File: config.mk
export PLATFORM = asap7
export DESIGN_NAME = instr_encoder
export DESIGN_NICKNAME = d
export VERILOG_FILES = /design/src/rtl/instr_encoder_pkg.sv /design/src/rtl/instr_pack.sv /design/src/rtl/instr_encoder.sv
export SDC_FILE = /design/constraint.sdc
export NUM_CORES = 1
export LEC_CHECK = 0
export ABC_AREA = 1
export BUFFER_PORTS_ARGS = -buffer_cell BUFx2_ASAP7_75t_R
export CAP_MARGIN = 20
export CORE_AREA = 0.8 0.8 12.7 11.7
export CORNER = BC
export CTS_CLUSTER_DIAMETER = 20
export DETAILED_ROUTE_END_ITERATION = 16
export DIE_AREA = 0 0 13.5 12.5
export HOLD_SLACK_MARGIN = 6.0
export MAX_ROUTING_LAYER = M5
export PLACE_DENSITY = 0.73
export SYNTH_ARGS = -nofsm -noshare
export SYNTH_HDL_FRONTEND = slang
export SYNTH_HIERARCHICAL = 1
export SYNTH_MINIMUM_KEEP_SIZE = 0
export SYNTH_SLANG_ARGS = --single-unit
File: constraint.sdc
# times in ps, capacitances in fF
create_clock -name I_clk -period 260 [get_ports I_clk]
set_input_delay 26 -clock I_clk [delete_from_list [all_inputs] [get_ports I_clk]]
set_output_delay 26 -clock I_clk [all_outputs]
set_load 5 [all_outputs]
File: src/rtl/instr_encoder_pkg.sv
// Shared opcode values and instruction field layout; the decoder and the encoder both
// read the word format from here, so the two stay in step.
package instr_encoder_pkg;

  localparam logic [3:0] OP_LOAD  = 4'h8;
  localparam logic [3:0] OP_WRITE = 4'h9;
  localparam logic [3:0] OP_JMP   = 4'hC;

  localparam int OP_MSB    = 15;
  localparam int OP_LSB    = 12;
  localparam int RD_MSB    = 11;
  localparam int RD_LSB    = 9;
  localparam int MODE_BIT  = 8;
  localparam int RA_MSB    = 7;
  localparam int RA_LSB    = 5;
  localparam int RB_MSB    = 4;
  localparam int RB_LSB    = 2;
  localparam int IMM8_MSB  = 7;
  localparam int IMM5_MSB  = 4;
  // WRITE moves imm[4:2] into the low bits; imm[7:5] reuses the rD slot
  localparam int WR_LO_MSB = 2;

  typedef enum logic [1:0] {
    FMT_WRITE,
    FMT_IMM8,
    FMT_REG,
    FMT_ALU_IMM
  } fmt_e;

  function automatic fmt_e fmt_of(input logic [3:0] op, input logic use_imm);
    if (op == OP_WRITE)                   return FMT_WRITE;
    else if (op == OP_LOAD || op == OP_JMP) return FMT_IMM8;
    else if (use_imm)                     return FMT_ALU_IMM;
    else                                  return FMT_REG;
  endfunction

endpackage

File: src/rtl/instr_pack.sv
// Combinational field-to-word packer. err flags immediates the chosen format
// cannot represent exactly.
module instr_pack
  import instr_encoder_pkg::*;
(
  input  logic [3:0]  opcode,
  input  logic [2:0]  rd,
  input  logic [2:0]  ra,
  input  logic [2:0]  rb,
  input  logic        mode,
  input  logic [7:0]  imm,
  input  logic        use_imm,
  output logic [15:0] word,
  output logic        err
);

  fmt_e fmt;
  assign fmt = fmt_of(opcode, use_imm);

  always_comb begin
    word = '0;
    err  = 1'b0;
    word[OP_MSB:OP_LSB] = opcode;
    word[MODE_BIT]      = mode;
    case (fmt)
      FMT_WRITE: begin
        word[RD_MSB:RD_LSB] = imm[7:5];
        word[RA_MSB:RA_LSB] = ra;
        word[WR_LO_MSB:0]   = imm[4:2];
        err                 = |imm[1:0];
      end
      FMT_IMM8: begin
        word[RD_MSB:RD_LSB] = rd;
        word[IMM8_MSB:0]    = imm;
      end
      FMT_REG: begin
        word[RD_MSB:RD_LSB] = rd;
        word[RA_MSB:RA_LSB] = ra;
        word[RB_MSB:RB_LSB] = rb;
      end
      FMT_ALU_IMM: begin
        word[RD_MSB:RD_LSB] = rd;
        word[RA_MSB:RA_LSB] = ra;
        word[IMM5_MSB:0]    = imm[4:0];
        // 5-bit signed immediate: upper bits must be sign copies
        err                 = (imm[7:5] != {3{imm[4]}});
      end
      default: begin
        word = '0;
        err  = 1'b0;
      end
    endcase
  end

endmodule

File: src/rtl/instr_encoder.sv
// Instruction encoder: packs field sets, buffers up to two words and streams them
// into instruction memory at a wrapping, loadable address.
module instr_encoder
  import instr_encoder_pkg::*;
#(
  parameter int ADDR_W = 8
) (
  input  logic              I_clk,
  input  logic              I_reset,
  input  logic              I_valid,
  output logic              O_ready,
  input  logic [3:0]        I_opcode,
  input  logic [2:0]        I_rD,
  input  logic [2:0]        I_rA,
  input  logic [2:0]        I_rB,
  input  logic              I_mode,
  input  logic [7:0]        I_imm,
  input  logic              I_use_imm,
  input  logic              I_addr_load,
  input  logic [ADDR_W-1:0] I_addr_value,
  output logic              O_mem_we,
  output logic [ADDR_W-1:0] O_mem_addr,
  output logic [15:0]       O_mem_data,
  input  logic              I_mem_ready,
  output logic              O_wrap,
  output logic              O_error,
  output logic [3:0]        O_error_opcode,
  output logic [15:0]       O_written
);

  logic [15:0]       word;
  logic              enc_err;
  logic [1:0][15:0]  buf_q;
  logic [1:0]        cnt_q;
  logic [ADDR_W-1:0] addr_q;
  logic              take, push, pop;

  instr_pack u_pack (
    .opcode  (I_opcode),
    .rd      (I_rD),
    .ra      (I_rA),
    .rb      (I_rB),
    .mode    (I_mode),
    .imm     (I_imm),
    .use_imm (I_use_imm),
    .word    (word),
    .err     (enc_err)
  );

  // ready depends only on registered count: no pop-to-ready combinational path
  assign O_ready    = (cnt_q != 2'd2);
  assign take       = I_valid && O_ready;
  assign push       = take && !enc_err;
  assign O_mem_we   = (cnt_q != 2'd0);
  assign pop        = O_mem_we && I_mem_ready;
  assign O_mem_data = O_mem_we ? buf_q[0] : 16'h0000;
  assign O_mem_addr = addr_q;

  // buf_q[0] is always the head
  always_ff @(posedge I_clk or posedge I_reset) begin
    if (I_reset) begin
      buf_q <= '0;
      cnt_q <= 2'd0;
    end else begin
      case ({push, pop})
        2'b10: begin
          buf_q[cnt_q[0]] <= word;
          cnt_q           <= cnt_q + 2'd1;
        end
        2'b01: begin
          buf_q[0] <= buf_q[1];
          cnt_q    <= cnt_q - 2'd1;
        end
        2'b11: begin
          // push implies count was 1 here, so the new word becomes head
          buf_q[0] <= word;
        end
        default: ;
      endcase
    end
  end

  always_ff @(posedge I_clk or posedge I_reset) begin
    if (I_reset) begin
      addr_q <= '0;
      O_wrap <= 1'b0;
    end else begin
      O_wrap <= pop && !I_addr_load && (&addr_q);
      if (I_addr_load)
        addr_q <= I_addr_value;
      else if (pop)
        addr_q <= addr_q + {{(ADDR_W-1){1'b0}}, 1'b1};
    end
  end

  always_ff @(posedge I_clk or posedge I_reset) begin
    if (I_reset)
      O_written <= 16'h0000;
    else if (pop && O_written != 16'hFFFF)
      O_written <= O_written + 16'h0001;
  end

  always_ff @(posedge I_clk or posedge I_reset) begin
    if (I_reset) begin
      O_error        <= 1'b0;
      O_error_opcode <= 4'h0;
    end else if (take && enc_err) begin
      O_error <= 1'b1;
      if (!O_error)
        O_error_opcode <= I_opcode;
    end
  end

  a_head_stable: assert property (@(posedge I_clk) disable iff (I_reset)
    (O_mem_we && !I_mem_ready && !I_addr_load) |=>
      (O_mem_we && $stable(O_mem_data) && $stable(O_mem_addr)));

  a_cnt_range: assert property (@(posedge I_clk) disable iff (I_reset)
    cnt_q <= 2'd2);

endmodule

==> results.sh, run 1 <==
export IMPL_outcome="complete, no violations"
export IMPL_syn_avg_cell_area_um2=0.133
export IMPL_relSlewSlack_pct=63.6
export IMPL_drtIter0Drc=113
export IMPL_ff2ff_setup_slack_ps=21
export IMPL_root_buffer="BUFx4"
export IMPL_cp_data_arrival_time_ps=271
export IMPL_drt_pass1_iterations=3
export IMPL_whs_path_depth=4
export IMPL_crit_start="cnt_q[0]"
export IMPL_mostFrequentLayoutCells="BUFx2, NOR2x1, INVx1, DFFASRHQNx1, TIEHIx1"
export IMPL_yosys_register_bits=64
export IMPL_post_place_ws_ps=6.70
export IMPL_ys_seq_area_share_pct=39.1
export IMPL_layout_cells_non_filler=713
export IMPL_drive_gt1_share_pct=30.2
export IMPL_hpwl_um=857
export IMPL_ir_worst_vdd_mv=5.67
export IMPL_die_y_um=12.5
export IMPL_place_inst=675
export IMPL_ios=84
export IMPL_synth_distinct_cells=30
export IMPL_start_util_pct=48.4
export IMPL_fp_row_count=40
export IMPL_drv_cap=0
export IMPL_seqPwrFrac_pct=32.4
export IMPL_skew_ps=2.97
export IMPL_overflow=0
export IMPL_vias_per_cell=6.06
export IMPL_pwr_share_clk_pct=13.1
export IMPL_fin_tns_setup_ps=0
export IMPL_min_period_ps=239
export IMPL_clk_path_buf_depth=2
export IMPL_rsz0062_at_grt="no"
export IMPL_vias=4323
export IMPL_layout_nets=664
export IMPL_end_kind="register"
export IMPL_p_switching_w=0.000979
export IMPL_setup_viol=0
export IMPL_reg2reg_to="O_written[15]"
export IMPL_final_common_cell="BUFx2"
export IMPL_setup_ws_ps=21.5
export IMPL_detail_route_antenna_nets=0
export IMPL_grt_pass1_wl_mm=1.88
export IMPL_grt_pass1_vias=4076
export IMPL_ys_flop_type="DFFASRHQNx1"
export IMPL_finalWeightedCongestion=0.584
export IMPL_area_growth_pct=21.1
export IMPL_crit_required_ps=293
export IMPL_clkTransAtPathRegs_ps=17
export IMPL_r2r_cells=6
export IMPL_tightest_slew_ps=116
export IMPL_finalMaxSlewViolations=0
export IMPL_leakagePower_nw=36.6
export IMPL_switching_share_pct=45.5
export IMPL_clock_latency_ps=46
export IMPL_cp_max_fo=19
export IMPL_htreeDepth=3
export IMPL_grt_max_degree=34
export IMPL_combPwrFrac_pct=54.5
export IMPL_cts_buffers=9
export IMPL_drc=0
export IMPL_die_w_um=13.5
export IMPL_hold_path_class="in2reg"
export IMPL_async_flop_share_pct=100
export IMPL_port_buffers=83
export IMPL_track_usage_pct=11.5
export IMPL_p_per_area_mw_per_mm2=28700
export IMPL_postSynthCellCount=465
export IMPL_synth_cell_area_um2=62.1
export IMPL_yosys_warnings=33
export IMPL_start_kind="register"
export IMPL_diodes=0
export IMPL_coreArea_um2=128
export IMPL_routed_wl_mm=1.14
export IMPL_r2r_start="cnt_q[0]"
export IMPL_internal_power_w=0.00117
export IMPL_fmax_mhz=4190
export IMPL_path_class="reg2reg"
export IMPL_endpoint="O_written[15]"
export IMPL_hold_viol_final=0
export IMPL_die_area_um2=169
export IMPL_cts_sinks=64
export IMPL_fin_crit_sh_pct=91.7
export IMPL_wl_per_cell_um=1.60
export IMPL_cts_resized=0
export IMPL_cts_tree="done"
[metal layers]
metal,GRT usage (%),part of all wire (%),wire length [um]
M2,21.5,41,467
M6,-,0,0
M5,3.56,4.6,53
M7,-,0,0
M3,16.2,46,525
M4,2.30,8.2,93
[flip-flops by register name, indices dropped and copies added (netlist names)]
signal,count
buf_q,32
cnt_q,2
O_error_opcode,4
O_wrap,1
O_error,1
O_written,16
O_mem_addr,8
[final cells by class]
type	instances	area, um^2
timing repair buffer	114	8.56
multi-input combinational	300	32.0
clock inverter	2	0.146
clock buffer	14	1.59
tap	80	2.33
tie	64	2.80
fill	727	53.2
sequential	64	24.3
inverter	75	3.40
[stage by stage]
step / power [W] / utilization (%) / instance area (um^2) / hold slack (ps)
final: 0.00215 / 58.6 / 75.1 / 10.1
after global routing: 0.00223 / 58.6 / 75.1 / 8.96
after CTS: 0.00216 / 58.6 / 75.1 / 9.26
after detailed placement: 0.00188 / 56.0 / 71.8 / 38.7
after global placement: 0.00187 / 56.0 / 71.8 / 37.2
after floorplan: 0.00169 / - / 64.8 / 27.4
[how the worst min path moves through the flow]
stage                     from           endpoint  slack [ps]
2_1_floorplan  I_addr_value[3]      O_mem_addr[3]          27
3_3_place_gp     O_written[15]      O_written[15]          37
3_5_place_dp     O_written[15]      O_written[15]          39
4_1_cts            I_opcode[2]  O_error_opcode[2]           9
5_1_grt               I_imm[1]          buf_q[17]           9
6_report              I_imm[1]          buf_q[17]          10
[synth_stat cells (all sizes together) (4+ instances only)]
library cell | n | area (um^2)
NOR2 | 94 | 8.28
INV | 75 | 3.38
DFFASRHQN | 64 | 24.3
NAND2 | 48 | 4.55
AOI21 | 41 | 4.78
BUF | 25 | 2.32
NAND3 | 21 | 3.37
OA21 | 19 | 1.94
AO21 | 18 | 1.62
OAI21 | 17 | 1.98
XOR2 | 15 | 2.41
AND2 | 9 | 0.787
AOI22 | 4 | 0.583
[kinds of logic after synthesis]
logic type	count (synthesis)	synth area share, %
flip-flops	64	39.1
buffers and inverters	100	9.19
AO/OA/AOI/OAI	106	19.3
XOR/XNOR	15	3.88
AND/OR/NAND/NOR	179	28.5
other	1	0.0705
[worst max-delay path: stages, from the launching register on]
cell and delay, ps:
DFFASRHQNx1 62, AO21x1 31, INVx5 12, OAI21x1 27, NAND2x2 46, INVx1 23
OAI21x1 14
[power groups by stage]
stage | combinational, W | sequential [W] | clock (W)
global placement | 0.00116 | 0.000705 | 0
global route | 0.00123 | 0.000707 | 0.000298
finish | 0.00117 | 0.000697 | 0.000282
detailed placement | 0.00117 | 0.000707 | 0
CTS | 0.00118 | 0.000698 | 0.000287
floorplan | 0.00100 | 0.000688 | 0
[repair_timing]
item | CTS | global route
hold buffers | 22 | 0
setup buffers | 0 | 0
hold endpoints to repair | 53 | 0
Note: power is estimated with default switching activity, not from simulation.
==> run 2, diff against run 1 <==
Settings changed: CORE_AREA 0.8 0.8 12.7 11.7 to 0.8 0.8 10.4 14.3, DIE_AREA 0 0 13.5 12.5 to 0 0 11.2 15.1, PLACE_DENSITY 0.73 to 0.72.
==> run 2 against run 1 <==
  * Utilization up 0.98 points
  * Via count down 4.0%
  * Clock-buffer cell count down 2
  * Largest cell class unchanged
  * Sequential power down 1%
  * Maximum frequency up 3.3%
  * Final area up 0.21%
  * Setup slack better by 7.6 ps
  * First-iteration DRC count down 52%
  * Largest power group unchanged
  * Highest routed layer unchanged
==> results.sh, run 2 (synthesis results as in run 1) <==
export IMPL_ff2ff_setup_slack_ps=29
export IMPL_p_per_area_mw_per_mm2=28000
export IMPL_track_usage_pct=11.4
export IMPL_cp_data_arrival_time_ps=262
export IMPL_hold_path_class="in2async"
export IMPL_clkTransAtPathRegs_ps=16
export IMPL_root_buffer="BUFx4"
export IMPL_drv_cap=0
export IMPL_cts_tree="done"
export IMPL_min_period_ps=231
export IMPL_skew_ps=2.86
export IMPL_ir_worst_vdd_mv=7.86
export IMPL_fin_tns_setup_ps=0
export IMPL_routed_wl_mm=1.11
export IMPL_drt_pass1_iterations=3
export IMPL_wl_per_cell_um=1.53
export IMPL_area_growth_pct=21.3
export IMPL_r2r_start="cnt_q[1]"
export IMPL_grt_max_degree=36
export IMPL_relSlewSlack_pct=67.1
export IMPL_crit_required_ps=291
export IMPL_grt_pass1_wl_mm=1.92
export IMPL_drive_gt1_share_pct=29.7
export IMPL_vias=4148
export IMPL_end_kind="register"
export IMPL_outcome="complete, no violations"
export IMPL_crit_chain="AO21x1, INVx5, OAI21x1, NAND2x2, XOR2x2"
export IMPL_fp_row_count=49
export IMPL_dr_wl_m3_um=598
export IMPL_diodes=0
export IMPL_start_kind="register"
export IMPL_fmax_mhz=4330
export IMPL_fin_crit_sh_pct=88.8
export IMPL_die_w_um=11.2
export IMPL_cts_resized=0
export IMPL_m4WireLength_um=72
export IMPL_cp_max_fo=19
export IMPL_cts_setup_buffers=0
export IMPL_drc=0
export IMPL_mostFrequentLayoutCells="BUFx2, NOR2x1, INVx1, DFFASRHQNx1, TIEHIx1"
export IMPL_clk_path_buf_depth=2
export IMPL_drtIter0Drc=54
export IMPL_grt_pass1_vias=4198
export IMPL_cts_sinks=64
export IMPL_die_y_um=15.1
export IMPL_path_class="reg2reg"
export IMPL_setup_viol=0
export IMPL_reg2reg_to="O_written[0]"
export IMPL_overflow=0
export IMPL_coreArea_um2=126
export IMPL_leakagePower_nw=36.5
export IMPL_ios=84
export IMPL_hold_viol_final=0
export IMPL_detail_route_antenna_nets=0
export IMPL_port_buffers=83
export IMPL_htreeDepth=3
export IMPL_start_util_pct=49.1
export IMPL_hpwl_um=900
export IMPL_finalMaxSlewViolations=0
export IMPL_cts_hold_buffers=20
export IMPL_die_area_um2=169
export IMPL_slowest_delay_ps=53
export IMPL_fin_total_pwr_w=0.00211
export IMPL_layout_nets=663
export IMPL_largest_register="buf_q"
export IMPL_critPathSlowestCell="DFFASRHQNx1"
export IMPL_top_layer_used="M5"
export IMPL_final_common_cell="BUFx2"
export IMPL_finalWeightedCongestion=0.565
export IMPL_vias_per_cell=5.71
export IMPL_clock_latency_ps=46
export IMPL_largest_reg_flops=32
export IMPL_cts_buffers=9
export IMPL_r2r_cells=5
export IMPL_tightest_slew_ps=105
export IMPL_rsz0062_at_grt="no"
export IMPL_wl_m2_um=401
-- run 2: cell count changes in the layout (fill, tap and decap cells not counted) --
cell and change:
BUFx3 -1, BUFx8 -2, INVx3 -1, BUFx2 -2, BUFx6f +2
-- run 2: layout make-up --
class | count | area [um^2]
Clock buffer | 12 | 1.24
Sequential cell | 64 | 24.3
Timing Repair Buffer | 113 | 8.62
Clock inverter | 1 | 0.0729
Multi-Input combinational cell | 300 | 32.0
Tie cell | 64 | 2.80
Tap cell | 98 | 2.86
Inverter | 75 | 3.40
Fill cell | 697 | 51.2
-- run 2: metrics by stage --
step / util, % / area [um^2] / hold slack [ps] / cells / setup WS [ps]
floorplan: - / 64.8 / 27.4 / 528 / 31.6
global route: 59.5 / 75.3 / 7.85 / 727 / 21.3
detailed placement: 57.4 / 72.5 / 37.1 / 694 / 7.79
global placement: 57.4 / 72.5 / 36.9 / 694 / 10.6
CTS: 59.5 / 75.3 / 8.64 / 727 / 32.4
finish: 59.5 / 75.3 / 9.47 / 727 / 29.1
-- run 2: worst max-delay path by stage --
| stage | depth (start not counted) | to | slack, ps | start |
|---|---|---|---|---|
| after floorplan | 14 | buf_q[25] | 32 | I_opcode[2] |
| after global placement | 13 | buf_q[4] | 11 | I_opcode[1] |
| after detailed placement | 13 | buf_q[6] | 8 | I_opcode[1] |
| after CTS | 5 | O_written[0] | 32 | cnt_q[1] |
| after global routing | 6 | O_written[14] | 21 | cnt_q[1] |
| final | 5 | O_written[0] | 29 | cnt_q[1] |
-- run 2: worst max-delay path: cells and delay by family, from the launching register on --
kind,cells,cell delay [ps]
xor gates and xnor gates,1,36
and+or+nand+nor,1,48
DFF,1,53
AOI/OAI and AO/OA,2,58
buffers and inverters,1,12
-- run 2: routing by layer --
layer,global-route usage [%],vias to the layer above
M5,3.31,0
M3,18.7,189
M6,-,0
M1,-,1700
M7,-,-
M2,18.4,2210
M4,2.07,49
-- run 2: report_power, final --
part | switching [W] | internal [W]
combinational | 0.000715 | 0.000468
sequential | 0.000126 | 0.000564
clock | 0.000124 | 0.000111
total | 0.000965 | 0.00114
